File: src/rtl/dual_edge_logic_pipe.sv
// Logic pipe using both clock edges: a falling-edge operand stage (H) feeding
// DEPTH rising-edge stages with valid/ready flow control and a transfer counter.
module dual_edge_logic_pipe #(
    parameter int WIDTH = 8,
    parameter int DEPTH = 2,
    parameter int CNT_W = 16
) (
    input  logic             clk,
    input  logic             rst,
    input  logic             in_valid,
    output logic             in_ready,
    input  logic [WIDTH-1:0] a,
    input  logic [WIDTH-1:0] b,
    input  logic [1:0]       op,
    input  logic             mask_en,
    output logic             out_valid,
    input  logic             out_ready,
    output logic [WIDTH-1:0] f,
    output logic [CNT_W-1:0] xfer_cnt
);

    // Handshake: a transfer happens on an edge where valid and ready are both 1;
    // valid never depends on ready, and a held item keeps its data stable.

    // H occupancy is a token pair so each flag is written from a single edge:
    // the falling edge flips h_put on capture, the rising edge flips h_take on drain.
    logic [WIDTH-1:0] t_q, b_h_q;
    logic             m_h_q;
    logic             h_put_q;
    logic             h_take_q, h_take_d;
    logic             h_valid;
    logic [WIDTH-1:0] op_res;

    logic [DEPTH-1:0][WIDTH-1:0] data_q, data_d;
    logic [DEPTH-1:0]            v_q, v_d;
    logic [DEPTH-1:0]            free;
    logic [CNT_W-1:0]            cnt_q, cnt_d;
    logic [WIDTH-1:0]            s1_in;
    logic                        f_run;

    assign h_valid  = h_put_q ^ h_take_q;
    assign in_ready = !rst && !h_valid;

    always_comb begin
        op_res = '0;
        case (op)
            2'b00:   op_res = a & b;
            2'b01:   op_res = a | b;
            2'b10:   op_res = a ^ b;
            default: op_res = ~(a & b);
        endcase
    end

    always_ff @(negedge clk) begin
        if (rst) begin
            t_q     <= '0;
            b_h_q   <= '0;
            m_h_q   <= 1'b0;
            h_put_q <= 1'b0;
        end else if (in_valid && in_ready) begin
            t_q     <= op_res;
            b_h_q   <= b;
            m_h_q   <= mask_en;
            h_put_q <= ~h_put_q;
        end
    end

    // The mask sits on the half-period path from H into the first rising stage.
    assign s1_in = m_h_q ? (t_q & b_h_q) : t_q;

    always_comb begin
        free  = '0;
        f_run = out_ready;
        for (int k = DEPTH - 1; k >= 0; k--) begin
            f_run   = !v_q[k] || f_run;
            free[k] = f_run;
        end
    end

    always_comb begin
        v_d      = v_q;
        data_d   = data_q;
        h_take_d = h_take_q;
        cnt_d    = cnt_q;
        if (free[0]) begin
            v_d[0] = h_valid;
            if (h_valid) begin
                data_d[0] = s1_in;
                h_take_d  = ~h_take_q;
            end
        end
        for (int k = 1; k < DEPTH; k++) begin
            if (free[k]) begin
                v_d[k] = v_q[k-1];
                if (v_q[k-1]) data_d[k] = data_q[k-1];
            end
        end
        if (v_q[DEPTH-1] && out_ready) cnt_d = cnt_q + CNT_W'(1);
    end

    always_ff @(posedge clk) begin
        if (rst) begin
            v_q      <= '0;
            data_q   <= '0;
            h_take_q <= 1'b0;
            cnt_q    <= '0;
        end else begin
            v_q      <= v_d;
            data_q   <= data_d;
            h_take_q <= h_take_d;
            cnt_q    <= cnt_d;
        end
    end

    assign f         = data_q[DEPTH-1];
    assign out_valid = v_q[DEPTH-1];
    assign xfer_cnt  = cnt_q;

endmodule
File: config.mk
export PLATFORM = asap7
export DESIGN_NAME = dual_edge_logic_pipe
export DESIGN_NICKNAME = d
export VERILOG_FILES = /design/src/rtl/dual_edge_logic_pipe.sv
export SDC_FILE = /design/constraint.sdc
export NUM_CORES = 1
export LEC_CHECK = 0
export BUFFER_PORTS_ARGS = -buffer_cell BUFx4_ASAP7_75t_R
export CAP_MARGIN = 10
export CORE_AREA = 2 2 12.6 8.6
export CORNER = BC
export DETAILED_ROUTE_END_ITERATION = 12
export DIE_AREA = 0 0 14.6 10.6
export PLACE_DENSITY = 0.89
export SLEW_MARGIN = 15
export SYNTH_ARGS = -nofsm -noshare
export SYNTH_HDL_FRONTEND = slang
export SYNTH_SLANG_ARGS = --single-unit
export TNS_END_PERCENT = 10
File: constraint.sdc
# times in ps, capacitances in fF
create_clock -name clk -period 218 [get_ports clk]
set_clock_uncertainty 5 [all_clocks]
set_input_delay 32.7 -clock clk [delete_from_list [all_inputs] [get_ports clk]]
set_output_delay 32.7 -clock clk [all_outputs]
set_load 1 [all_outputs]
File: asap7_excerpts/config.mk
# Some lines of asap7/config.mk
# The design's config.mk overrides what is set with ?=.
export DONT_USE_CELLS          = *x1p*_ASAP7* *xp*_ASAP7*
export DONT_USE_CELLS          += SDF* ICG*
export PLACE_DENSITY ?= 0.60
export MIN_ROUTING_LAYER       ?= M2
export MIN_CLK_ROUTING_LAYER   ?= M4
export MAX_ROUTING_LAYER       ?= M7
File: asap7_excerpts/tech.lef
# Some lines of asap7/lef/asap7_tech_1x_201209.lef
LAYER M2
  TYPE ROUTING ;
  DIRECTION HORIZONTAL ;
  WIDTH 0.018 ;
  PITCH 0.045 0.036 ;
END M2
LAYER M3
  TYPE ROUTING ;
  DIRECTION VERTICAL ;
  PITCH 0.036 ;
  WIDTH 0.018 ;
END M3
LAYER M4
  TYPE ROUTING ;
  DIRECTION HORIZONTAL ;
  PITCH 0.048 ;
  WIDTH 0.024 ;
END M4
LAYER M5
  TYPE ROUTING ;
  DIRECTION VERTICAL ;
  PITCH 0.048 ;
  WIDTH 0.024 ;
END M5
LAYER M6
  TYPE ROUTING ;
  DIRECTION HORIZONTAL ;
  PITCH 0.064 ;
  WIDTH 0.032 ;
END M6
LAYER M7
  TYPE ROUTING ;
  DIRECTION VERTICAL ;
  PITCH 0.064 ;
  WIDTH 0.032 ;
  TYPE ROUTING ;
  DIRECTION VERTICAL ;
END M7
# Some lines of asap7/lef/asap7sc7p5t_28_R_1x_220121a.lef
SITE asap7sc7p5t
  CLASS CORE ;
  SIZE 0.054 BY 0.270 ;
END asap7sc7p5t
File: asap7_excerpts/setRC.tcl
# Some lines of asap7/setRC.tcl
# kohm/um and fF/um, for estimates until the routed wires are extracted.
set_layer_rc -layer M2 -resistance 4.62311E-02 -capacitance 1.84542E-01
set_layer_rc -layer M3 -resistance 3.63251E-02 -capacitance 1.53955E-01
set_layer_rc -layer M4 -resistance 2.03083E-02 -capacitance 1.89434E-01
set_layer_rc -layer M5 -resistance 1.93005E-02 -capacitance 1.71593E-01
set_layer_rc -layer M6 -resistance 1.18619E-02 -capacitance 1.76146E-01
set_layer_rc -layer M7 -resistance 1.25311E-02 -capacitance 1.47030E-01
set_wire_rc -signal -resistance 3.23151E-02 -capacitance 1.73323E-01
set_wire_rc -clock -resistance 5.13971E-02 -capacitance 1.44549E-01
File: asap7_excerpts/cells.lib
/* Excerpt of the cell library that the flow read, with its values unchanged. Cells: for some kinds
   of gate, the type with the most total area after synthesis (run 1). The tables are samples, cut
   to their first index points. Units and nominal conditions, the same in each file, are given once.
   Everything else is left out. */
/* asap7/lib/NLDM/asap7sc7p5t_INVBUF_RVT_FF_nldm_220122.lib.gz */
library (asap7sc7p5t_INVBUF_RVT_FF_nldm_211120) {
  delay_model : table_lookup;
  capacitive_load_unit (1,ff);
  leakage_power_unit : "1pW";
  time_unit : "1ps";
  voltage_unit : "1V";
  nom_temperature : 0;
  nom_voltage : 0.77;
  operating_conditions (PVT_0P77V_0C) {
    process : 1;
    temperature : 0;
    voltage : 0.77;
  }
  cell (INVx1_ASAP7_75t_R) {
    area : 0.04374;
    leakage_power () {
      value : 32.6162;
    }
    pin (Y) {
      direction : output;
      function : "!A";
    }
    pin (A) {
      direction : input;
      capacitance : 0.683716;
    }
  }
}
/* asap7/lib/NLDM/asap7sc7p5t_OA_RVT_FF_nldm_211120.lib.gz */
library (asap7sc7p5t_OA_RVT_FF_nldm_211120) {
  cell (OA211x2_ASAP7_75t_R) {
    area : 0.11664;
    leakage_power () {
      value : 109.87;
    }
    pin (Y) {
      direction : output;
      function : "(A1 * B * C) + (A2 * B * C)";
    }
    pin (A1) {
      direction : input;
      capacitance : 0.541166;
    }
    pin (A2) {
      direction : input;
      capacitance : 0.570419;
    }
    pin (B) {
      direction : input;
      capacitance : 0.437017;
    }
    pin (C) {
      direction : input;
      capacitance : 0.447261;
    }
  }
}
/* asap7/lib/NLDM/asap7sc7p5t_SEQ_RVT_FF_nldm_220123.lib */
library (asap7sc7p5t_SEQ_RVT_FF_nldm_220123) {
  power_lut_template (passive_power_template_7x1) {
    variable_1 : input_transition_time;
  }
  cell (DFFHQNx1_ASAP7_75t_R) {
    area : 0.2916;
    leakage_power () {
      value : 150.698;
    }
    pin (QN) {
      direction : output;
      function : "IQN";
    }
    pin (CLK) {
      direction : input;
      capacitance : 0.52201;
      internal_power () {
        when : "(!D * !QN)";
        fall_power (passive_power_template_7x1) {
          index_1 ("5, 10, 20");
          values ( \
            "0.729938, 0.724046, 0.718802" \
          );
        }
      }
    }
    pin (D) {
      direction : input;
      capacitance : 0.62135;
    }
    ff (IQN,IQNN) {
      clocked_on : "CLK";
      next_state : "!D";
    }
  }
}
## The excerpt's cells in the synthesized netlist (run 1)

Instances and area:

| cell | number | area of all instances (µm²) |
|---|---|---|
| DFFHQNx1 | 35 | 10.206 |
| OA211x2 | 26 | 3.033 |
| INVx1 | 48 | 2.100 |
| types not in the excerpt (22) | 186 | 21.593 |
| all cells | 295 | 36.931 |

==> summary.md, run 1 <==
| Metric | Value |
|---|---|
| Status | complete, but fails checks |
| Failing checks | negative setup slack |
| CTS tree | done |
| Num rows | 23 |
| Clock Path Buffers | 2 |
| CP Capture Type | output port |
| Root buffer cell | BUFx2 |
| DR iter-0 viols | 30 |
| DRC viols | 0 |
| Most frequent cells in the layout | INVx1 (48), BUFx4 (47), BUFx3 (35), DFFHQNx1 (35), OA211x2 (26) |
| Clock Latency Late Sink | 43 ps |
| DP HPWL | 530.6 um |
| Antenna Violating Nets Remaining | 0 |
| Max-slew violations | 0 |
| Worst Tran Pin Value | 59.31 ps |
| CP Launch Type | flip-flop |
| Placed inst area | 44.51 um2 |
| Final instance area | 45.72 um2 |
| Routability cong. | 0.5229 |
| PD cells | 17210 nW/um2 |
| Lkg Pwr | 30.48 nW |
| Num CTS Buffers | 5 |
| Hold slack | 13.34 ps |
| Pre-antenna DRT Iters | 4 |
| CP max-delay cell | DFFLQNx1 |
| WL/cell | 1.603 um |
| Worst path cell trace | XOR2x2, NOR2x2, BUFx6f |
| Worst endpoint required time | 180 ps |
| Vias in the first global route | 2431 |
| DIE HEIGHT | 10.60 um |
| Min setup slack post-route | -70.93 ps |
| Max Cap Violations | 0 |
| I/O pin total | 49 |
| Initial core utilization | 56.48% |
| # port buffers | 48 |
| Post-synthesis instance area | 36.93 um2 |
| Final setup violating endpoints | 27 |
| Leading cell type in the layout, fill and taps excluded | INVx1 |
| Worst Path Class, Setup | reg2out |
| DR vias | 2644 |
| Hold Violations, Final | 0 |
| Nets | 389 |
| Slew margin rel. | 81.46% |
| Critical path's top delay family | flip-flops |
| Global-route wire length before repair | 1084 um |
| Clock Sinks | 53 |
| Post-synthesis sequential area ratio | 41.85% |
| Unique cell type count in the Yosys netlist | 25 |
| Share of layout cells above drive strength 1 | 45.78% |
| Arrival @ worst endpoint | 251 ps |
| Warnings from Yosys | 1 |
| Worst path buffer plus inverter count | 1 |
| H-tree depth | 2 |
| Crit Path Max Fanout | 2 |
| Detailed Route WL | 662 um |
| Synthesized net count | 318 |
| Full die area | 154.8 um2 |
| Synth Instances | 295 |
| Syn avg cell area | 0.1252 um2 |
| Die width | 14.60 um |
| All-Layer GR Usage | 5.195% |
| Clock transition at the registers of the reported paths | 36 ps |
| Inserted Diodes | 0 |
| Largest net degree at the start of global routing | 35 |
| Seq cells post-synth | 53 |
| RSZ-0062 raised after global routing | true |
| Max incr delay on CP | 49 ps |
| Hold Path Class | in2reg |
| Fillers | 330 |
| Area Growth Syn to Fin | 23.81% |
| Max IR drop VDD | 11160 uV |
| Total power | 0.7868 mW |
| Core area | 65.39 um2 |
| GRT overflow | 0 |
| Avg Vias per Cell | 6.402 |
state kept, by name, summed over array words and instances, names as in the netlist:
name,flops
b_h_q,8
f,8
h_take_q,1
xfer_cnt,16
data_q,8
t_q,8
v_q,2
m_h_q,1
h_put_q,1
per-stage QoR:
stage	instances	setup slack, ps	utilization [%]	setup TNS, ps
global placement	399	-46.60	68.07	-1133
floorplan	295	-50.91	-	-1216
finish	413	-70.93	69.92	-1490
global route	413	-76.06	69.92	-1595
CTS	412	-73.67	69.74	-1470
detailed placement	399	-49.27	68.07	-1183
power breakdown:
group	internal (mW)	switching (mW)	leakage [nW]
Combinational	0.117	0.0838	21.5
Sequential	0.407	0.0143	8.59
Clock	0.0540	0.110	0.391
Total	0.579	0.208	30.5
synthesized netlist by cell type (all sizes together):
cell | number | share of area [%]
NAND2 | 18 | 4.4
AND3 | 19 | 4.5
NOR2 | 3 | 0.71
OA21 | 18 | 5.0
BUF | 22 | 4.6
DFFHQN | 35 | 28
OA211 | 26 | 8.2
AOI21 | 1 | 0.32
INV | 48 | 5.7
DFFLQN | 18 | 14
OR3 | 23 | 5.4
XOR2 | 1 | 0.43
XNOR2 | 5 | 2.2
OAI21 | 20 | 6.3
AND2 | 6 | 1.4
AO21 | 9 | 2.1
OR4 | 8 | 2.3
OR2 | 7 | 1.7
MAJ | 8 | 2.8
repair_timing:
item,CTS,global route
pin swaps,11,4
endpoints found under the setup margin,27,28
gates resized for setup,3,2
hold buffers,0,0
gates cloned,2,1
setup buffers,3,0
layout make-up:
cell class	instances	area, um2	area share (%)
inverters	48	2.100	4.592
well taps	46	1.341	2.934
flip-flops and latches	53	15.45	33.80
clock buffers	8	0.6269	1.371
repair buffers	86	8.369	18.30
multi-input cells	172	17.83	39.00
worst paths after layout:
| kind | from | endpoint | slack [ps] | cells past startpoint |
|---|---|---|---|---|
| worst max-delay path | h_put_q | in_ready | -71 | 3 |
| worst min-delay path | out_ready | xfer_cnt[0] | 13 | 3 |
| worst max register to register | h_take_q | b_h_q[6] | -64 | 7 |
| worst min register to register | xfer_cnt[9] | xfer_cnt[9] | 46 | 2 |
logic make-up after synthesis:
group	share of synthesized area (%)
flip-flops	41.85
AO/OA/AOI/OAI	21.95
XOR/XNOR	2.645
buffers and inverters	10.26
AND/OR/NAND/NOR	20.45
adder cells (fa/ha/maj)	2.842
worst register-to-register path, delay by kind of cell (launching register included):
family | cells | stage delay (ps)
DFF | 1 | 45
buffers and inverters | 2 | 36
xor gates and xnor gates | 1 | 31
AOI/OAI and AO/OA | 2 | 25
and+or+nand+nor | 2 | 23
per-layer routing:
layer | up-vias | wire length [um] | track usage [%]
M7 | - | 0 | 0
M6 | 0 | 0 | 0
M5 | 0 | 16 | 1.385
M4 | 19 | 65 | 2.492
M3 | 113 | 286 | 9.213
M2 | 1392 | 295 | 12.28
M1 | 1120 | - | -
No activity file was read; power rests on OpenSTA's default activity.
==> run 2: changes to the inputs <==
--- a/config.mk
+++ b/config.mk
@@ -7,10 +7,12 @@
 export LEC_CHECK = 0
 export BUFFER_PORTS_ARGS = -buffer_cell BUFx4_ASAP7_75t_R
 export CAP_MARGIN = 10
-export CORE_AREA = 2 2 12.6 8.6
+export CELL_PAD_IN_SITES_DETAIL_PLACEMENT = 0
+export CELL_PAD_IN_SITES_GLOBAL_PLACEMENT = 2
+export CORE_AREA = 2 2 15.2 10.2
 export CORNER = BC
 export DETAILED_ROUTE_END_ITERATION = 12
-export DIE_AREA = 0 0 14.6 10.6
+export DIE_AREA = 0 0 17.2 12.2
 export PLACE_DENSITY = 0.89
 export SLEW_MARGIN = 15
 export SYNTH_ARGS = -nofsm -noshare
==> run 2 against run 1 <==
The flow still finishes with violations (negative setup slack). Setup slack worse by 16 ps. Clock-buffer cell count stayed put. Combinational power increased by 3%. Flip-flop and latch count did not move. Via count up 1.8%. Non-clock buffer count stayed put. Sequential share of layout area fell by 0.75 points. Worst hold slack improved by 0.21 ps. Critical path depth grew 1. Highest routed layer unchanged. First-iteration DRC count grew 120%. Sequential power barely moved. Utilization fell by 24 points.
==> summary.md, run 2 (synthesis results as in run 1) <==
| Metric | Value |
|---|---|
| Status | complete, but fails checks (unchanged) |
| Failing checks | negative setup slack (unchanged) |
| Area Growth Syn to Fin | 26.61% (was 23.81%) |
| Inserted Diodes | 0 (unchanged) |
| WL/cell | 1.655 um (was 1.603 um) |
| Slew margin rel. | 79.16% (was 81.46%) |
| Max IR drop VDD | 5090 uV (was 11160 uV) |
| Lkg Pwr | 31.44 nW (was 30.48 nW) |
| Clock Sinks | 53 (unchanged) |
| Max-slew violations | 0 (unchanged) |
| CP Capture Type | output port (unchanged) |
| Core area | 102.7 um2 (was 65.39 um2) |
| Clock Path Buffers | 2 (unchanged) |
| PD cells | 18240 nW/um2 (was 17210 nW/um2) |
| DRC viols | 0 (unchanged) |
| # port buffers | 48 (unchanged) |
| Die width | 17.20 um (was 14.60 um) |
| Hold Path Class | in2reg (unchanged) |
| RSZ-0062 raised after global routing | true (unchanged) |
| Share of layout cells above drive strength 1 | 46.20% (was 45.78%) |
| Detailed Route WL | 705 um (was 662 um) |
| Worst endpoint required time | 180 ps (about the same) |
| Min setup slack post-route | -86.65 ps (was -70.93 ps) |
| Final instance area | 46.76 um2 (was 45.72 um2) |
| Most frequent cells in the layout | BUFx4 (52), INVx1 (48), DFFHQNx1 (35) (was INVx1 (48), BUFx4 (47), BUFx3 (35), DFFHQNx1 (35), OA211x2 (26)) |
| Vias in the first global route | 2457 (was 2431) |
| Fillers | 568 (was 330) |
| Crit Path Max Fanout | 2 (unchanged) |
| Pre-antenna DRT Iters | 2 (was 4) |
| H-tree depth | 2 (unchanged) |
| DR vias | 2692 (was 2644) |
| Avg Vias per Cell | 6.319 (was 6.402) |
| DIE HEIGHT | 12.20 um (was 10.60 um) |
| CTS tree | done (unchanged) |
| Placed inst area | 45.36 um2 (was 44.51 um2) |
| Num rows | 29 (was 23) |
| Leading cell type in the layout, fill and taps excluded | BUFx4 (was INVx1) |
| Worst Path Class, Setup | reg2out (unchanged) |
| Storage element area | 15.45 um2 (unchanged) |
| DR iter-0 viols | 65 (was 30) |
| Antenna Violating Nets Remaining | 0 (unchanged) |
| Final setup violating endpoints | 27 (unchanged) |
| All-Layer GR Usage | 4.143% (was 5.195%) |
| Placed insts | 416 (was 399) |
| Hold slack | 13.56 ps (was 13.34 ps) |
| Largest net degree at the start of global routing | 35 (unchanged) |
| Clock Latency Late Sink | 46 ps (was 43 ps) |
| Area of the multi-input gates | 18.04 um2 (was 17.83 um2) |
| I/O pin total | 49 (unchanged) |
| Global-route wire length before repair | 1149 um (was 1084 um) |
| Worst Tran Pin Value | 66.70 ps (was 59.31 ps) |
| Max Cap Violations | 0 (unchanged) |
| Hold Violations, Final | 0 (unchanged) |
| Clock transition at the registers of the reported paths | 21 ps (was 36 ps) |
| Full die area | 209.8 um2 (was 154.8 um2) |
| GRT overflow | 0 (unchanged) |
| Arrival @ worst endpoint | 267 ps (was 251 ps) |
| CP Launch Type | flip-flop (unchanged) |
| Root buffer cell | BUFx4 (was BUFx2) |
| Setup_tns | -1361 ps (was -1490 ps) |
| Nets | 390 (was 389) |
| DP HPWL | 549.9 um (was 530.6 um) |
| Max reg flops | 16 (unchanged) |
| Initial core utilization | 35.94% (was 56.48%) |
| Final Non-Filler Cells | 426 (was 413) |
| Routability cong. | 0.5297 (was 0.5229) |
| Num CTS Buffers | 5 (unchanged) |
## run 2: changes by cell type in the layout (fill, tap and decap cells not counted)
cell,previous run,this run
BUFx2,8,0
BUFx4,47,52
NAND2x1,17,16
BUFx3,35,34
BUFx6f,3,5
BUFx12,0,1
NAND2x2,1,2
AND2x4,0,1
BUFx4f,1,2
## run 2: critical path: stages (launching register included)
cell      delay, ps
DFFLQNx1         46
XOR2x2           30
NOR2x2           10
BUFx3            15
BUFx6f           11
## run 2: power by group
group	internal [mW]	total (mW)	switching (mW)
combinational	0.121	0.207	0.0859
sequential	0.407	0.420	0.0134
clock	0.108	0.226	0.118
total	0.636	0.853	0.217
## run 2: per-layer routing
| layer | routed length (um) | track usage [%] | part of all wire [%] |
|---|---|---|---|
| M7 | 0 | 0 | 0 |
| M6 | 0 | 0 | 0 |
| M5 | 33 | 1.597 | 4.7 |
| M4 | 45 | 1.652 | 6.4 |
| M3 | 301 | 7.412 | 43 |
| M2 | 325 | 9.579 | 46 |
## run 2: final timing paths
path / start / end / slack, ps / cells after the start
worst max-delay path: h_put_q / in_ready / -87 / 4
worst min-delay path: out_ready / xfer_cnt[0] / 14 / 3
worst max register to register: h_put_q / data_q[3] / -55 / 6
worst min register to register: xfer_cnt[11] / xfer_cnt[11] / 45 / 2
## run 2: area by class of cell
class,count,area share [%]
inverter,48,4.490
multi-input combinational,173,38.57
tap,58,3.617
sequential,53,33.05
timing repair buffer,86,18.18
clock buffer,8,2.089
## run 2: per-stage QoR
step                      util [%]  setup WS (ps)  power, mW
after floorplan                  -         -50.91     0.5705
after global placement       44.15         -47.55     0.6339
after detailed placement     44.15         -49.41     0.6360
after CTS                    45.28         -90.13     0.8561
after global routing         45.51         -92.60     0.8799
final                        45.51         -86.65     0.8530
## run 2: what timing repair did
action	4_1_cts	5_1_grt
cloned	0	1
hold buffers	0	0
hold endpoints to repair	0	0
pin swaps	1	9
setup endpoints to repair	27	27
setup buffers	1	1
gates resized for setup	4	3
==> run 3: changes to the inputs <==
--- a/config.mk
+++ b/config.mk
@@ -9,11 +9,12 @@
 export CAP_MARGIN = 10
 export CELL_PAD_IN_SITES_DETAIL_PLACEMENT = 0
 export CELL_PAD_IN_SITES_GLOBAL_PLACEMENT = 2
-export CORE_AREA = 2 2 15.2 10.2
+export CORE_AREA = 2 2 15 10.1
 export CORNER = BC
+export CTS_BUF_LIST = BUFx4_ASAP7_75t_R
 export DETAILED_ROUTE_END_ITERATION = 12
-export DIE_AREA = 0 0 17.2 12.2
-export PLACE_DENSITY = 0.89
+export DIE_AREA = 0 0 17 12.1
+export PLACE_DENSITY = 0.91
 export SLEW_MARGIN = 15
 export SYNTH_ARGS = -nofsm -noshare
 export SYNTH_HDL_FRONTEND = slang
==> run 3 against run 2 <==
The flow still finishes with violations (negative setup slack). Via count is 1.0% lower. Critical endpoint unchanged. Final area is 0.44% lower. Non-clock buffer count rose by 3. Critical path depth stayed put. Sequential share of layout area up 0.14 points. Largest cell class unchanged.
==> summary.md, run 3 (synthesis results as in run 1) <==
| Metric | Value |
|---|---|
| Num rows | 29 (unchanged) |
| Clock Path Buffers | 2 (unchanged) |
| Die width | 17 um (was 17.20 um) |
| Clock Sinks | 53 (unchanged) |
| Arrival @ worst endpoint | 265 ps (was 267 ps) |
| CP Launch Type | flip-flop (unchanged) |
| DRC viols | 0 (unchanged) |
| M3 wire length | 292 um (was 301 um) |
| Num CTS Buffers | 5 (unchanged) |
| M4 WL post-DR | 56 um (was 45 um) |
| # port buffers | 48 (unchanged) |
| Core area | 101.1 um2 (was 102.7 um2) |
| Max Cap Violations | 0 (unchanged) |
| CP Capture Type | output port (unchanged) |
| WL/cell | 1.614 um (was 1.655 um) |
| All-Layer GR Usage | 4.239% (was 4.143%) |
| Vias in the first global route | 2488 (was 2457) |
| Crit Path Max Fanout | 2 (unchanged) |
| RSZ-0062 raised after global routing | true (unchanged) |
| Hold Violations, Final | 0 (unchanged) |
| Clock transition at the registers of the reported paths | 23 ps (was 21 ps) |
| Final instance area | 46.55 um2 (was 46.76 um2) |
| Placed inst area | 45.53 um2 (was 45.36 um2) |
| Nets | 392 (was 390) |
| Detailed Route WL | 691 um (was 705 um) |
| CTS Hold Bufs | 0 (unchanged) |
| Global-route wire length before repair | 1154 um (was 1149 um) |
| Leading cell type in the layout, fill and taps excluded | BUFx4 (unchanged) |
| Worst endpoint required time | 180 ps (about the same) |
| Clock Latency Late Sink | 46 ps (about the same) |
| Worst Path Class, Setup | reg2out (unchanged) |
| Post-Place Worst Slack | -48.75 ps (was -49.41 ps) |
| H-tree depth | 2 (unchanged) |
| Largest net degree at the start of global routing | 35 (unchanged) |
| CTS tree | done (unchanged) |
| Antenna Violating Nets Remaining | 0 (unchanged) |
| M2 WL | 304 um (was 325 um) |
| PD cells | 17590 nW/um2 (was 18240 nW/um2) |
| DR vias | 2664 (was 2692) |
| Root buffer cell | BUFx4 (unchanged) |
| Inserted Diodes | 0 (unchanged) |
| DP HPWL | 542.2 um (was 549.9 um) |
| CP max-delay cell | DFFLQNx1 (unchanged) |
| Share of layout cells above drive strength 1 | 46.22% (was 46.20%) |
| Most frequent cells in the layout | BUFx4 (53), INVx1 (48), BUFx3 (37) (was BUFx4 (52), INVx1 (48), DFFHQNx1 (35)) |
| Highest routed layer | M5 (unchanged) |
| Lkg Pwr | 31.15 nW (was 31.44 nW) |
| Failing checks | negative setup slack (unchanged) |
| DIE HEIGHT | 12.10 um (was 12.20 um) |
| Routability cong. | 0.5343 (was 0.5297) |
| Critical path's top delay family | flip-flops (unchanged) |
| Max IR drop VDD | 4485 uV (was 5090 uV) |
| Max reg flops | 16 (unchanged) |
| Slew margin rel. | 81.31% (was 79.16%) |
| Worst path cell trace | XOR2x2, NOR2x2, BUFx3, BUFx6f (unchanged) |
| Full die area | 205.7 um2 (was 209.8 um2) |
| DR iter-0 viols | 52 (was 65) |
| I/O pin total | 49 (unchanged) |
| Status | complete, but fails checks (unchanged) |
| Worst Tran Pin Value | 59.82 ps (was 66.70 ps) |
| Hold Path Class | in2reg (unchanged) |
| Hold slack | 12.54 ps (was 13.56 ps) |
| Area Growth Syn to Fin | 26.06% (was 26.61%) |
| Worst path buffer plus inverter count | 2 (unchanged) |
| Pre-antenna DRT Iters | 2 (unchanged) |
| Final setup violating endpoints | 27 (unchanged) |
| GRT overflow | 0 (unchanged) |
| Max-slew violations | 0 (unchanged) |
| Min setup slack post-route | -84.35 ps (was -86.65 ps) |
| Max incr delay on CP | 46 ps (about the same) |
| Avg Vias per Cell | 6.224 (was 6.319) |
| Initial core utilization | 36.55% (was 35.94%) |
==> run 3: area by class of cell <==
type | count | area (um2)
multi-input combinational | 172 | 17.83
clock buffer | 6 | 0.6124
tap | 58 | 1.691
clock inverter | 2 | 0.1750
sequential | 53 | 15.45
timing repair buffer | 89 | 8.690
inverter | 48 | 2.100
fill | 536 | 54.50
==> run 3: through the flow <==
step,TNS (ps),power (mW),cells,utilization [%]
6_report,-1448,0.8189,428,46.07
5_1_grt,-1580,0.8436,428,46.07
4_1_cts,-1244,0.8231,427,45.95
3_5_place_dp,-1209,0.6363,418,45.06
3_3_place_gp,-1170,0.6344,418,45.06
2_1_floorplan,-1216,0.5705,295,-
==> run 3: path summary, 6_finish.rpt <==
check                           cells past startpoint          end   startpoint  slack (ps)
worst max-delay path                                4     in_ready      h_put_q         -84
worst min register to register                      2  xfer_cnt[6]  xfer_cnt[6]          46
worst min-delay path                                3  xfer_cnt[0]    out_ready          13
worst max register to register                      7     b_h_q[2]     h_take_q         -60
==> run 3: power by group <==
group	switching [mW]	total (mW)	internal, mW	leakage (nW)
clock	0.122	0.195	0.0728	0.587
sequential	0.0134	0.420	0.407	8.59
combinational	0.0844	0.204	0.119	22.0
total	0.220	0.819	0.599	31.2
==> run 3: metal layers <==
layer	global-route usage (%)	vias to the layer above
M7	0	-
M6	0	0
M5	1.675	0
M4	1.980	41
M3	7.236	105
M2	9.961	1392
M1	-	1126
==> run 3: tightest hold or removal path, stage by stage <==
cell	delay (ps)
BUFx4	17
AO21x1	14
AND3x1	11
==> run 3: timing repair <==
action                                  CTS  global route
resized for setup                         2             1
hold endpoints to repair                  0             0
pin swaps                                 1             5
endpoints found under the setup margin   27            27
gates cloned                              1             0
setup buffers                             0             1
